==> src/rtl/mdu_pkg.sv <==
// mdu_pkg: shared definitions for the EX-stage multiply/divide unit.
//   - funct codes of the eight MDU R-type instructions
//   - ALUOP_RTYPE, the ALUOp value under which funct is meaningful
//   - mdu_state_t, the control FSM state type
package mdu_pkg;

  localparam logic [5:0] FN_MFHI  = 6'b010000;
  localparam logic [5:0] FN_MTHI  = 6'b010001;
  localparam logic [5:0] FN_MFLO  = 6'b010010;
  localparam logic [5:0] FN_MTLO  = 6'b010011;
  localparam logic [5:0] FN_MULT  = 6'b011000;
  localparam logic [5:0] FN_MULTU = 6'b011001;
  localparam logic [5:0] FN_DIV   = 6'b011010;
  localparam logic [5:0] FN_DIVU  = 6'b011011;

  localparam logic [1:0] ALUOP_RTYPE = 2'b10;

  typedef enum logic [2:0] {
    ST_IDLE,
    ST_MUL,
    ST_DIV,
    ST_FIX,
    ST_DONE
  } mdu_state_t;

endpackage

==> src/rtl/mdu_decode.sv <==
// mdu_decode: combinational funct decode for the multiply/divide unit.
// Also used by the hazard unit, so it carries no state.
// Ports:
//   funct     in  6  instruction funct field
//   mdu_op    out 1  funct is one of the eight MDU codes
//   is_mul    out 1  MULT / MULTU
//   is_div    out 1  DIV / DIVU
//   is_signed out 1  MULT / DIV
//   is_mf     out 1  MFHI / MFLO
//   is_mt     out 1  MTHI / MTLO
//   sel_hi    out 1  MF/MT targets HI (otherwise LO)
module mdu_decode
  import mdu_pkg::*;
(
  input  logic [5:0] funct,
  output logic       mdu_op,
  output logic       is_mul,
  output logic       is_div,
  output logic       is_signed,
  output logic       is_mf,
  output logic       is_mt,
  output logic       sel_hi
);

  always_comb begin
    mdu_op    = 1'b0;
    is_mul    = 1'b0;
    is_div    = 1'b0;
    is_signed = 1'b0;
    is_mf     = 1'b0;
    is_mt     = 1'b0;
    sel_hi    = 1'b0;
    case (funct)
      FN_MFHI:  begin mdu_op = 1'b1; is_mf = 1'b1; sel_hi = 1'b1; end
      FN_MTHI:  begin mdu_op = 1'b1; is_mt = 1'b1; sel_hi = 1'b1; end
      FN_MFLO:  begin mdu_op = 1'b1; is_mf = 1'b1; end
      FN_MTLO:  begin mdu_op = 1'b1; is_mt = 1'b1; end
      FN_MULT:  begin mdu_op = 1'b1; is_mul = 1'b1; is_signed = 1'b1; end
      FN_MULTU: begin mdu_op = 1'b1; is_mul = 1'b1; end
      FN_DIV:   begin mdu_op = 1'b1; is_div = 1'b1; is_signed = 1'b1; end
      FN_DIVU:  begin mdu_op = 1'b1; is_div = 1'b1; end
      default:  ;
    endcase
  end

endmodule

==> src/rtl/mdu_ctrl.sv <==
// mdu_ctrl: iterative multiply/divide unit with HI/LO ownership, sitting
// beside the ALU in EX. Multiply is shift-add, divide is restoring, one bit
// per cycle on magnitudes; signs are applied in a single FIX cycle.
// Ports:
//   clk, rst_n  clock, asynchronous active-low reset
//   op_valid    R-type (ALUOp=10) instruction present in EX
//   funct       instruction funct field
//   src_a/src_b rs / rt operands
//   flush       kill the in-flight operation
//   mdu_op      funct is an MDU code (combinational)
//   stall       hold the pipeline (combinational)
//   busy        multiply/divide in progress
//   done        one-cycle pulse after HI/LO written by mul/div
//   mf_data     HI for MFHI, LO for MFLO, else 0 (combinational)
//   hi, lo      HI / LO registers
// WIDTH must be at least 4; CNT_W is derived and must not be overridden.
module mdu_ctrl
  import mdu_pkg::*;
#(
  parameter int unsigned WIDTH = 32,
  parameter int unsigned CNT_W = $clog2(WIDTH + 1)
) (
  input  logic             clk,
  input  logic             rst_n,
  input  logic             op_valid,
  input  logic [5:0]       funct,
  input  logic [WIDTH-1:0] src_a,
  input  logic [WIDTH-1:0] src_b,
  input  logic             flush,
  output logic             mdu_op,
  output logic             stall,
  output logic             busy,
  output logic             done,
  output logic [WIDTH-1:0] mf_data,
  output logic [WIDTH-1:0] hi,
  output logic [WIDTH-1:0] lo
);

  mdu_state_t           state_q, state_d;
  logic [CNT_W-1:0]     cnt_q, cnt_d;
  // Shared datapath: {accumulator, multiplier} for MUL, {remainder, quotient}
  // for DIV. opnd_q holds the multiplicand / divisor magnitude.
  logic [2*WIDTH-1:0]   acc_q, acc_d;
  logic [WIDTH-1:0]     opnd_q, opnd_d;
  logic [WIDTH-1:0]     hi_q, hi_d, lo_q, lo_d;
  logic                 is_div_q, is_div_d;
  logic                 neg_q, neg_d;       // product / quotient sign
  logic                 negr_q, negr_d;     // remainder sign (dividend sign)
  logic                 dz_q, dz_d;         // divide by zero

  logic dec_mdu_op, dec_is_mul, dec_is_div, dec_is_signed;
  logic dec_is_mf, dec_is_mt, dec_sel_hi;

  mdu_decode u_decode (
    .funct     (funct),
    .mdu_op    (dec_mdu_op),
    .is_mul    (dec_is_mul),
    .is_div    (dec_is_div),
    .is_signed (dec_is_signed),
    .is_mf     (dec_is_mf),
    .is_mt     (dec_is_mt),
    .sel_hi    (dec_sel_hi)
  );

  logic             idle, accept;
  logic             a_neg, b_neg;
  logic [WIDTH-1:0] a_mag, b_mag;
  logic [WIDTH:0]   mul_sum;
  logic [WIDTH:0]   div_trial;
  logic [2*WIDTH-1:0] mul_next, div_next, prod;
  logic [WIDTH-1:0] quo, rem;

  assign idle   = (state_q == ST_IDLE);
  assign accept = op_valid & dec_mdu_op & idle & ~flush;

  // Magnitudes; the most-negative value maps to itself, which read as
  // unsigned is the correct magnitude.
  assign a_neg = dec_is_signed & src_a[WIDTH-1];
  assign b_neg = dec_is_signed & src_b[WIDTH-1];
  assign a_mag = a_neg ? -src_a : src_a;
  assign b_mag = b_neg ? -src_b : src_b;

  // Shift-add step: add multiplicand into the upper half when the current
  // multiplier bit (LSB) is set, then shift the whole register right.
  assign mul_sum  = {1'b0, acc_q[2*WIDTH-1:WIDTH]}
                  + (acc_q[0] ? {1'b0, opnd_q} : '0);
  assign mul_next = {mul_sum, acc_q[WIDTH-1:1]};

  // Restoring step: trial-subtract divisor from {rem, next dividend bit};
  // a negative result (top bit set) means restore and shift in a 0.
  assign div_trial = {acc_q[2*WIDTH-1:WIDTH], acc_q[WIDTH-1]} - {1'b0, opnd_q};
  assign div_next  = div_trial[WIDTH]
                   ? {acc_q[2*WIDTH-2:0], 1'b0}
                   : {div_trial[WIDTH-1:0], acc_q[WIDTH-2:0], 1'b1};

  assign prod = neg_q ? -acc_q : acc_q;
  assign quo  = acc_q[WIDTH-1:0];
  assign rem  = acc_q[2*WIDTH-1:WIDTH];

  always_comb begin
    state_d  = state_q;
    cnt_d    = cnt_q;
    acc_d    = acc_q;
    opnd_d   = opnd_q;
    hi_d     = hi_q;
    lo_d     = lo_q;
    is_div_d = is_div_q;
    neg_d    = neg_q;
    negr_d   = negr_q;
    dz_d     = dz_q;

    case (state_q)
      ST_IDLE: begin
        if (accept) begin
          if (dec_is_mt) begin
            if (dec_sel_hi) hi_d = src_a;
            else            lo_d = src_a;
          end else if (dec_is_mul || dec_is_div) begin
            cnt_d    = CNT_W'(WIDTH);
            is_div_d = dec_is_div;
            opnd_d   = b_mag;
            acc_d    = {{WIDTH{1'b0}}, a_mag};
            neg_d    = a_neg ^ b_neg;
            negr_d   = a_neg;
            dz_d     = dec_is_div && (src_b == '0);
            if (dec_is_div && (src_b == '0)) begin
              // Keep the raw dividend for HI; no sign fix-up applies.
              acc_d   = {{WIDTH{1'b0}}, src_a};
              neg_d   = 1'b0;
              negr_d  = 1'b0;
              state_d = ST_FIX;
            end else begin
              state_d = dec_is_div ? ST_DIV : ST_MUL;
            end
          end
        end
      end
      ST_MUL: begin
        acc_d = mul_next;
        cnt_d = cnt_q - CNT_W'(1);
        if (cnt_q == CNT_W'(1)) state_d = ST_FIX;
      end
      ST_DIV: begin
        acc_d = div_next;
        cnt_d = cnt_q - CNT_W'(1);
        if (cnt_q == CNT_W'(1)) state_d = ST_FIX;
      end
      ST_FIX: begin
        state_d = ST_DONE;
        if (dz_q) begin
          lo_d = '1;
          hi_d = acc_q[WIDTH-1:0];
        end else if (is_div_q) begin
          lo_d = neg_q  ? -quo : quo;
          hi_d = negr_q ? -rem : rem;
        end else begin
          hi_d = prod[2*WIDTH-1:WIDTH];
          lo_d = prod[WIDTH-1:0];
        end
      end
      ST_DONE: state_d = ST_IDLE;
      default: state_d = ST_IDLE;
    endcase

    // Flush before commit abandons the operation; HI/LO stay as they were.
    if (flush && (state_q == ST_MUL || state_q == ST_DIV || state_q == ST_FIX)) begin
      state_d = ST_IDLE;
      hi_d    = hi_q;
      lo_d    = lo_q;
    end
  end

  always_ff @(posedge clk or negedge rst_n) begin
    if (!rst_n) begin
      state_q  <= ST_IDLE;
      cnt_q    <= '0;
      acc_q    <= '0;
      opnd_q   <= '0;
      hi_q     <= '0;
      lo_q     <= '0;
      is_div_q <= 1'b0;
      neg_q    <= 1'b0;
      negr_q   <= 1'b0;
      dz_q     <= 1'b0;
    end else begin
      state_q  <= state_d;
      cnt_q    <= cnt_d;
      acc_q    <= acc_d;
      opnd_q   <= opnd_d;
      hi_q     <= hi_d;
      lo_q     <= lo_d;
      is_div_q <= is_div_d;
      neg_q    <= neg_d;
      negr_q   <= negr_d;
      dz_q     <= dz_d;
    end
  end

  assign mdu_op  = dec_mdu_op;
  assign stall   = op_valid & dec_mdu_op & ~idle;
  assign busy    = ~idle;
  assign done    = (state_q == ST_DONE);
  assign mf_data = dec_is_mf ? (dec_sel_hi ? hi_q : lo_q) : '0;
  assign hi      = hi_q;
  assign lo      = lo_q;

endmodule
==> config.mk <==
export PLATFORM = ihp-sg13g2
export DESIGN_NAME = mdu_ctrl
export DESIGN_NICKNAME = d
export VERILOG_FILES = /design/src/rtl/mdu_pkg.sv /design/src/rtl/mdu_decode.sv /design/src/rtl/mdu_ctrl.sv
export SDC_FILE = /design/constraint.sdc
export NUM_CORES = 1
export LEC_CHECK = 0
export ABC_AREA = 1
export BUFFER_PORTS_ARGS = -buffer_cell sg13g2_buf_2
export CORE_ASPECT_RATIO = 1.1
export CORE_MARGIN = 20
export CORE_UTILIZATION = 61
export CTS_BUF_LIST = sg13g2_buf_8 sg13g2_buf_16
export DETAILED_ROUTE_END_ITERATION = 8
export GPL_TIMING_DRIVEN = 0
export PLACE_DENSITY = 0.83
export SLEW_MARGIN = 0
export SYNTH_ARGS = -nofsm -noshare
export SYNTH_HDL_FRONTEND = slang
export SYNTH_SLANG_ARGS = --single-unit
export TNS_END_PERCENT = 1
==> constraint.sdc <==
create_clock -name clk -period 4.11 [get_ports clk]
set_input_delay 0.411 -clock clk [delete_from_list [all_inputs] [get_ports clk]]
set_output_delay 0.411 -clock clk [all_outputs]
set_load 0.05 [all_outputs]
==> flow_summary_export.csv, run 1 <==
group,metric,value,unit
run_status,outcome,"complete, but fails checks",
run_status,violations,"fanout limit, setup timing",
synthesis,ys.warnings.count,1,
place,place_ws,-955.9,ps
drt,vias_per_cell,7.023,
worst_setup_path,path_buf_inv,26,
drt,wl_metal3,32930,um
layout,diodes,0,
synthesis,synth.area.top_cells,"dfrbpq_1 32%, a21oi_1 8.4%, nand3_1 8.1%",
place,io_buffers,150,
global_route,grt_max_degree,17,
clock_tree,clock-sinks,173,
worst_setup_path,cp_common_cell,"buf_1",
layout,final_cell_mix,"412 x buf_1, 275 x nand2_1, 257 x inv_1, 240 x a21oi_1, 233 x nand3_1",
synthesis,synth-seq-cells,173,
drt,wl_metal2,34930,um
floorplanning,ioPinCount,174,
synthesis,synthSimpleGateAreaFrac,30.03,%
layout,stdcell_count,2673,
floorplanning,initial_core_util,62.86,%
synthesis,synth-compound-area-share,22.47,%
synthesis,synth_top_area_share,32.29,%
floorplanning,design.core.area,41760,sq um
sta,fin_crit_sh,109.9,%
clock_tree,clkSlewWorstSetupHoldPaths,30,ps
place,hpwl,62650,um
power_and_ir_drop,p_leak,843.4,nW
worst_setup_path,cp_data_arrival_time,4770,ps
power_and_ir_drop,switching_share,42.33,%
worst_setup_path,worstPathRequired,4360,ps
sta,fin_worst_skew,15.54,ps
sta,setup_violations,23,
global_route,grt_use_total,16.71,%
sta,grt_setup_unrepaired,"true",
sta,max_freq,221.3,MHz
worst_setup_path,crit_fanout,4,
worst_setup_path,worst_path_dominant_cell_family,"simple AND/OR/NAND/NOR gates",
power_and_ir_drop,internal_power,0.006279,W
place,dpl.cell_count,2507,
sta,slew-limit-headroom,85.60,%
clock_tree,cts_hold_buf,0,
synthesis,syn_nets,2289,
power_and_ir_drop,power_frac_comb,51.2,%
sta,setup_tns,-4502,ps
place,gp_congestion,0.5721,
floorplanning,die_x,237.8,um
clock_tree,cts-root-buf,"buf_8",
clock_tree,numCtsBuffers,49,
drt,firstDrtPassIters,7,
synthesis,synth_xor_area_share,3.373,%
synthesis,synth_area,26250,sq um
synthesis,yosysSeqAreaShare,32.29,%
layout,final_common_cell,"buf_1",
min_path,hp-class,"primary input to flip-flop",
drt,dr.first_iter.drc_count,2026,
power_and_ir_drop,seq_power_share,32.4,%
power_and_ir_drop,pwr_density_cell,347.7,nW/um^2
drt,vias,18772,
worst_setup_path,max_stage_delay,180,ps
floorplanning,die_y,257.6,um
drt,maxUsedRoutingLayer,"Metal5",
worst_setup_path,critPathKind,"flip-flop to flip-flop",
global_route,grt_pass1_vias,16511,
clock_tree,clock_path_buffers,3,
floorplanning,dieArea,61250,sq um
synthesis,synth_cell_types,34,
job,cap_violations,0,
power_and_ir_drop,total_power,0.01089,W
synthesis,syn_avg_cell_area,11.85,sq um
synthesis,synth_comb_area_leader,"simple AND/OR/NAND/NOR gates",
drt,antenna_left,0,
clock_tree,cts_max_level,5,
drt,wire_per_inst,31.01,um
sta,tightest_slew,361.0,ps
power_and_ir_drop,power_frac_clock,16.4,%
synthesis,yosys-mux-area-fraction,0.06913,%
synthesis,syn_inst,2215,
global_route,overflow,0,
worst_setup_path,start_kind,"flip-flop",
sta,min_period,4518,ps
layout,num-nets-final,2736,
layout,area_growth,19.30,%
sta,drv_fanout,1,
drt,wl_metal4,14340,um
drt,wl,82880,um
clock_tree,clock_latency,380,ps
clock_tree,cts_tree,"built",
power_and_ir_drop,p_sw,0.004610,W
global_route,antenna_found_initial,0,
sta,hold_viol_final,0,
floorplanning,taps,0,
drt,drc,0,
floorplanning,rows,56,
sta,slew_violations,0,
sta,layout_setup_ws,-408.0,ps
layout,drive_gt1_share,12.31,%
global_route,grt_pass1_wl,118400,um
worst_setup_path,cp-end-kind,"flip-flop",
synthesis,yosysTopAreaCell,"dfrbpq_1",
worst_setup_path,slowest_stage,"dfrbpq_1",
power_and_ir_drop,ir_drop,9.517,mV
==> worst register-to-register path, delay by kind of cell, from the launching register on <==
family | cells | stage delay, ps
AO/OA/AOI/OAI | 2 | 240
AND/OR/NAND/NOR | 22 | 2150
buffers and inverters | 26 | 1800
flip-flops | 1 | 180
==> area by class of cell <==
class / instances / area (sq um)
Inverter: 257 / 1444
Timing Repair Buffer: 398 / 3324
Fill cell: 1964 / 10440
Clock buffer: 49 / 1504
Multi-Input combinational cell: 1569 / 14830
Clock inverter: 13 / 70.76
Buffer: 214 / 1662
Sequential cell: 173 / 8479
==> logic make-up (layout without fill, tap and decap cells) <==
logic type             Yosys count  count (layout)
AND/OR/NAND/NOR                921             921
AO/OA/AOI/OAI                  586             586
buffers and inverters          473             931
flip-flops                     173             173
XOR/XNOR                        61              61
multiplexers                     1               1
==> Yosys cell counts (all sizes together) <==
cell type / n
xor2: 17
nand2b: 55
inv: 257
or2: 2
a21o: 7
nor3: 48
and3: 4
nand4: 7
nor4: 4
mux2: 1
xnor2: 44
nand3b: 67
a221oi: 64
dfrbpq: 173
and2: 3
a21oi: 248
nand3: 233
o21ai: 166
buf: 216
a22oi: 101
nor2: 175
nor2b: 33
nand2: 290
==> through the flow <==
step	hold slack [ps]	util, %	instance area, sq um
2_1_floorplan	281.5	-	26250
3_3_place_gp	294.2	66.12	27610
3_5_place_dp	299.9	68.59	28640
4_1_cts	165.8	73.43	30670
5_1_grt	149.5	75.00	31320
6_report	179.2	75.00	31320
==> repair_timing <==
item	in CTS	in global routing
pin swaps	16	31
setup buffers	51	57
gates resized for setup	24	68
endpoints found under the setup margin	82	89
==> power by group through the flow <==
stage          clock, W  sequential, W  combinational (W)
6_report        0.00179        0.00352            0.00558
5_1_grt         0.00184        0.00357            0.00599
4_1_cts         0.00176        0.00351            0.00525
3_5_place_dp          0        0.00352            0.00517
3_3_place_gp          0        0.00351            0.00480
2_1_floorplan         0        0.00388            0.00325
==> state kept, by name, summed over array words and instances (netlist names) <==
signal,flops
is_div_q,1
acc_q,64
neg_q,1
state_q,3
opnd_q,32
negr_q,1
cnt_q,6
hi,32
lo,32
dz_q,1
==> worst paths after layout <==
check                           startpoint          to  slack, ps  cells past startpoint
worst min-delay path                 flush  state_q[2]        180                      2
worst max register to register    acc_q[0]      lo[28]       -410                     50
max in group asynchronous            rst_n       hi[2]       2600                      6
worst min register to register      negr_q      negr_q        310                      2
min in group asynchronous            rst_n   opnd_q[2]        630                      3
worst max-delay path              acc_q[0]      lo[28]       -410                     50
==> layer usage <==
metal	global-route usage, %	vias to the layer above
Metal1	-	8527
Metal2	41.36	8470
Metal5	0	-
Metal4	4.221	103
Metal3	23.91	1672
No activity file was read; power rests on OpenSTA's default activity.
==> inputs of run 2 (changes only) <==
--- a/config.mk
+++ b/config.mk
@@ -6,13 +6,13 @@
 export NUM_CORES = 1
 export LEC_CHECK = 0
-export ABC_AREA = 1
+export ABC_AREA = 0
 export BUFFER_PORTS_ARGS = -buffer_cell sg13g2_buf_2
 export CORE_ASPECT_RATIO = 1.1
 export CORE_MARGIN = 20
-export CORE_UTILIZATION = 61
+export CORE_UTILIZATION = 62
 export CTS_BUF_LIST = sg13g2_buf_8 sg13g2_buf_16
 export DETAILED_ROUTE_END_ITERATION = 8
 export GPL_TIMING_DRIVEN = 0
-export PLACE_DENSITY = 0.83
+export PLACE_DENSITY = 0.84
 export SLEW_MARGIN = 0
 export SYNTH_ARGS = -nofsm -noshare
==> constraint.sdc (replaced) <==
create_clock -name clk -period 4.11 [get_ports clk]
set_input_delay 0.411 -clock clk [delete_from_list [all_inputs] [get_ports clk]]
set_output_delay 0.411 -clock clk [all_outputs]
set_load 0.01 [all_outputs]
==> flow_summary_export.csv, run 2 <==
group,metric,value,unit
sta,tightest_slew,365.0,ps
drt,drc,0,
clock_tree,cts-root-buf,"buf_8",
drt,vias,18562,
synthesis,syn_avg_cell_area,12.67,sq um
synthesis,synth-seq-cells,173,
global_route,grt_pass1_vias,17095,
clock_tree,clock_path_buffers,3,
synthesis,yosysTopAreaCell,"dfrbpq_1",
synthesis,ys.warnings.count,1,
place,io_buffers,159,
job,cap_violations,0,
power_and_ir_drop,total_power,0.008247,W
layout,top_register,"acc_q",
worst_setup_path,cp_cell_sequence,"buf_4 > buf_1 > nor2b_1 > o21ai_1 > buf_2 > a221oi_1 > nor3_1 > nor4_2 > a221oi_1 > o21ai_1 > and2_1 > buf_2 > a221oi_1 > nor3_1 > a21oi_1 > nor3_1 > buf_2 > buf_8 > buf_1 > buf_4 > buf_1 > o21ai_1 > nand3_1",
worst_setup_path,worstPathRequired,4360,ps
clock_tree,clkSlewWorstSetupHoldPaths,30,ps
run_status,violations,"fanout limit",
min_path,hp-class,"primary input to flip-flop",
synthesis,syn_nets,2308,
synthesis,ys.flop_type,"dfrbpq_1",
global_route,grt_use_metal2,40.66,%
sta,hold_viol_final,0,
layout,drive_gt1_share,10.23,%
synthesis,syn_inst,2234,
sta,slew_violations,0,
clock_tree,cts_hold_buf,0,
layout,final_area,32660,sq um
floorplanning,design.core.area,44620,sq um
synthesis,synth_top_area_share,29.94,%
global_route,use_metal4,4.298,%
worst_setup_path,max_stage_delay,250,ps
worst_setup_path,r2r-start,"acc_q[32]",
global_route,overflow,0,
sta,min_period,3842,ps
worst_setup_path,cp_data_arrival_time,4090,ps
place,placed_cell_area,31080,sq um
place,hpwl,67530,um
clock_tree,postCtsSetupBuffers,0,
layout,final_cell_mix,"424 x buf_1, 262 x o21ai_1, 193 x buf_2, 183 x nor2_1, 179 x nand2_1",
global_route,grt-busiest-layer,"Metal2",
run_status,outcome,"complete, but fails checks",
worst_setup_path,start_kind,"flip-flop",
floorplanning,rows,58,
global_route,grt_use_total,16.79,%
sta,fin_crit_sh,93.49,%
drt,antenna_left,0,
worst_setup_path,cp-end-kind,"flip-flop",
layout,diodes,0,
drt,firstDrtPassIters,5,
worst_setup_path,slowest_stage,"buf_1",
power_and_ir_drop,ir_drop,7.226,mV
layout,num-nets-final,2702,
power_and_ir_drop,pwr_density_cell,252.5,nW/um^2
floorplanning,initial_core_util,63.45,%
synthesis,synth.area.top_cells,"dfrbpq_1 30%, o21ai_1 8.4%, xnor2_1 7.4%",
global_route,grt_max_degree,17,
floorplanning,ioPinCount,174,
layout,area_growth,15.38,%
sta,drv_fanout,1,
drt,wire_per_inst,31.69,um
layout,largest_reg_flops,64,
clock_tree,clock_latency,380,ps
sta,setup_tns,0,ps
floorplanning,die_x,243.7,um
synthesis,synth.most_common_cell,"o21ai_1",
floorplanning,die_y,264.1,um
clock_tree,cts_resized,0,
layout,fillerInstances,2157,
drt,dr.first_iter.drc_count,1980,
worst_setup_path,crit_path_end,"acc_q[47]",
synthesis,synth_cell_types,34,
floorplanning,taps,0,
worst_setup_path,critPathKind,"flip-flop to flip-flop",
clock_tree,cts_tree,"built",
global_route,grt_pass1_wl,123700,um
drt,wl,83640,um
worst_setup_path,worst_r2r_endpoint,"acc_q[47]",
worst_setup_path,reg2regPathDepth,23,
sta,setup_violations,0,
clock_tree,clock-sinks,173,
sta,max_freq,260.3,MHz
place,gp_congestion,0.5742,
layout,final_common_cell,"buf_1",
worst_setup_path,critPathLaunch,"acc_q[32]",
global_route,antenna_found_initial,0,
synthesis,synthTopCellsByCount,"262 x o21ai_1, 241 x buf_1, 183 x nor2_1, 179 x nand2_1, 173 x dfrbpq_1",
synthesis,yosysSeqAreaShare,29.94,%
power_and_ir_drop,p_leak,939.0,nW
worst_setup_path,reg2reg_setup_slack,270,ps
synthesis,synth_area,28310,sq um
clock_tree,numCtsBuffers,49,
drt,vias_per_cell,7.034,
sta,grt_setup_unrepaired,"false",
sta,fin_worst_skew,10.39,ps
clock_tree,cts_max_level,5,
global_route,metal3_usage,24.33,%
floorplanning,dieArea,64380,sq um
worst_setup_path,crit_fanout,8,
sta,slew-limit-headroom,85.44,%
==> run 2: kinds of logic (layout without fill, tap and decap cells) <==
group           count (synthesis)  in the layout  synth area share (%)
flops                         173            173                 29.94
mux                            15             15                0.9615
simple gates                  803            803                 25.08
compound gates                647            647                 23.07
buf+inv                       387            792                 10.22
xor+xnor                      209            209                 10.72
==> run 2: per-stage QoR <==
step / std cells / hold slack, ps / worst slack [ps] / util [%]
after floorplan: 2234 / 272.5 / 1209 / -
after global placement: 2393 / 286.1 / 770.9 / 66.68
after detailed placement: 2576 / 305.0 / 192.7 / 69.66
after CTS: 2638 / 230.1 / 280.8 / 73.19
after global routing: 2639 / 237.5 / 27.21 / 73.21
final: 2639 / 256.7 / 267.6 / 73.21
==> run 2: how the worst min path moves through the flow <==
stage               slack, ps      start   endpoint  cells past startpoint
floorplan                 270     negr_q     negr_q                      2
global placement          290     negr_q     negr_q                      2
detailed placement        300     negr_q     negr_q                      2
CTS                       230  src_a[29]  acc_q[29]                      3
global route              240  src_a[29]  acc_q[29]                      3
finish                    260  src_a[29]  acc_q[29]                      3
==> run 2: cell type report <==
class	instances	area (sq um)	share of cell area, %
flip-flops and latches	173	8475	25.95
clock buffers	49	1504	4.605
multi-input cells	1674	16940	51.86
repair buffers	343	2780	8.510
plain buffers	293	2382	7.293
inverters	94	511.7	1.566
clock inverters	13	70.76	0.2166
==> run 2: routing by layer <==
layer / routed length, um / vias to the layer above / part of all wire (%)
Metal1: - / 8583 / -
Metal2: 35590 / 8472 / 43
Metal3: 34930 / 1430 / 42
Metal4: 12780 / 77 / 15
Metal5: 335 / - / 0.40
==> run 2: critical path, delay by kind of cell, from the launching register on <==
kind | cells | cell delay (ps)
simple gates | 7 | 1210
buf+inv | 9 | 1310
compound gates | 7 | 1010
flops | 1 | 180
==> run 2: power breakdown <==
part	switching (W)	total, W	internal (W)
Sequential	0.0000805	0.00286	0.00278
Combinational	0.00227	0.00360	0.00133
Clock	0.000616	0.00178	0.00117
==> inputs of run 3 (changes only) <==
CORE_UTILIZATION = 65   (was 62)
PLACE_DENSITY = 0.87   (was 0.84)
clock period = 4.55 ns   (was 4.11 ns; I/O delays follow)
==> flow_summary_export.csv, run 3 (synthesis results as in run 2) <==
group,metric,value,unit
run_status,outcome,"complete, but fails checks",
run_status,violations,"fanout limit",
drt,antenna_left,0,
power_and_ir_drop,pwr_density_cell,228.9,nW/um^2
floorplanning,design.core.area,42820,sq um
worst_setup_path,slowest_stage,"buf_1",
power_and_ir_drop,ir_drop,5.798,mV
floorplanning,taps,0,
min_path,worstHoldStart,"src_b[22]",
layout,fillerInstances,1935,
clock_tree,cts-root-buf,"buf_8",
global_route,grt_pass1_wl,125100,um
worst_setup_path,cp_cell_sequence,"buf_2 > buf_2 > buf_1 > buf_1 > buf_1 > buf_1 > buf_1 > buf_1 > buf_1 > buf_1 > buf_1 > buf_1 > buf_1 > buf_1 > buf_1 > nand2_1 > xnor2_1 > a22oi_1 > nand3_1",
floorplanning,die_x,239.0,um
floorplanning,dieArea,61870,sq um
sta,grt_setup_unrepaired,"false",
layout,final_common_cell,"buf_1",
layout,num-nets-final,2705,
drt,wl_metal3,34580,um
layout,area_growth,15.45,%
worst_setup_path,worst_path_dominant_cell_family,"buffers and inverters",
worst_setup_path,cp_data_arrival_time,4210,ps
drt,vias_per_cell,7.129,
place,io_buffers,159,
clock_tree,cts_hold_buf,0,
min_path,hold_path_end,"opnd_q[22]",
sta,min_period,3970,ps
layout,multi_input_area,16940,sq um
worst_setup_path,worstPathRequired,4790,ps
global_route,grt_max_degree,17,
job,cap_violations,0,
drt,drc,0,
global_route,overflow,0,
sta,hold_viol_final,0,
worst_setup_path,cp_common_cell,"buf_1",
floorplanning,ioPinCount,174,
worst_setup_path,critPathKind,"flip-flop to flip-flop",
layout,final_cell_mix,"428 x buf_1, 262 x o21ai_1, 192 x buf_2, 183 x nor2_1, 179 x nand2_1",
sta,setup_violations,0,
min_path,hold_depth,3,
global_route,antenna_found_initial,0,
worst_setup_path,cp-end-kind,"flip-flop",
worst_setup_path,path_buf_inv,15,
worst_setup_path,start_kind,"flip-flop",
clock_tree,cts_max_level,5,
clock_tree,clock_latency,390,ps
layout,drive_gt1_share,10.18,%
worst_setup_path,reg2reg_setup_slack,580,ps
drt,wl_metal4,14450,um
floorplanning,initial_core_util,66.12,%
drt,dr.first_iter.drc_count,2014,
clock_tree,clock-sinks,173,
global_route,grt_pass1_vias,17350,
sta,setup_tns,0,ps
layout,largest_reg_flops,64,
sta,drv_fanout,1,
place,hpwl,67690,um
sta,fin_worst_skew,18.06,ps
layout,seqCellArea,8475,sq um
drt,wl,84510,um
layout,diodes,0,
sta,layout_setup_ws,580.1,ps
clock_tree,cts_tree,"built",
min_path,hp-class,"primary input to flip-flop",
sta,tightest_slew,385.3,ps
clock_tree,postCtsSetupBuffers,0,
power_and_ir_drop,p_leak,840.0,nW
drt,vias,18834,
worst_setup_path,reg2regPathDepth,19,
worst_setup_path,crit_fanout,8,
sta,slew_violations,0,
drt,wire_per_inst,31.99,um
clock_tree,clkSlewWorstSetupHoldPaths,30,ps
sta,slew-limit-headroom,84.64,%
layout,top_register,"acc_q",
drt,firstDrtPassIters,5,
clock_tree,cts_resized,0,
sta,fin_crit_sh,87.25,%
worst_setup_path,worst_r2r_endpoint,"acc_q[50]",
worst_setup_path,r2r-start,"acc_q[0]",
global_route,grt_use_total,17.50,%
floorplanning,rows,57,
floorplanning,die_y,258.9,um
worst_setup_path,max_stage_delay,300,ps
place,place_ws,668.4,ps
clock_tree,numCtsBuffers,49,
clock_tree,clock_path_buffers,3,
place,gp_congestion,0.5665,
sta,max_freq,251.9,MHz
drt,wl_metal2,35100,um
## run 3: cell types whose count changed in the layout (fill, tap and decap cells not counted), sizes merged
cell  delta
buf      +3
## run 3: layout make-up
class / instances / share of cell area [%]
Clock buffer: 49 / 4.602
Multi-Input combinational cell: 1674 / 51.83
Clock inverter: 13 / 0.2165
Inverter: 94 / 1.565
Timing Repair Buffer: 346 / 8.566
Sequential cell: 173 / 25.93
Buffer: 293 / 7.289
## run 3: metrics by stage
step | hold WS (ps) | instance area, sq um | total power [W] | utilization, % | cells
floorplan | 272.5 | 28310 | 0.004819 | - | 2234
global placement | 285.0 | 29750 | 0.005446 | 69.49 | 2393
detailed placement | 297.3 | 31100 | 0.005720 | 72.64 | 2579
CTS | 278.3 | 32680 | 0.007340 | 76.32 | 2641
global route | 276.6 | 32680 | 0.007773 | 76.34 | 2642
finish | 302.5 | 32680 | 0.007483 | 76.34 | 2642
## run 3: metal layers
layer / GRT usage, % / vias to the layer above / share of wire [%]
Metal5: 0 / - / 0.45
Metal4: 5.759 / 87 / 17
Metal1: - / 8579 / -
Metal3: 24.85 / 1650 / 41
Metal2: 42.27 / 8518 / 42
## run 3: worst max-delay path by stage
| stage | start | endpoint | slack [ps] | depth (start not counted) |
|---|---|---|---|---|
| global route | acc_q[32] | acc_q[38] | 330 | 23 |
| floorplan | src_b[1] | acc_q[21] | 1610 | 21 |
| global placement | src_b[1] | acc_q[26] | 1180 | 21 |
| finish | acc_q[0] | acc_q[50] | 580 | 19 |
| detailed placement | src_b[1] | acc_q[9] | 670 | 23 |
| CTS | acc_q[0] | acc_q[50] | 700 | 19 |
## run 3: power by group
group,switching [W],internal (W),total [W]
clock,0.000568,0.00105,0.00162
combinational,0.00207,0.00120,0.00327
sequential,0.0000749,0.00251,0.00259
## run 3: worst min-delay path: stages
cell	delay, ps
buf_2	60
xnor2_1	80
o21ai_1	50
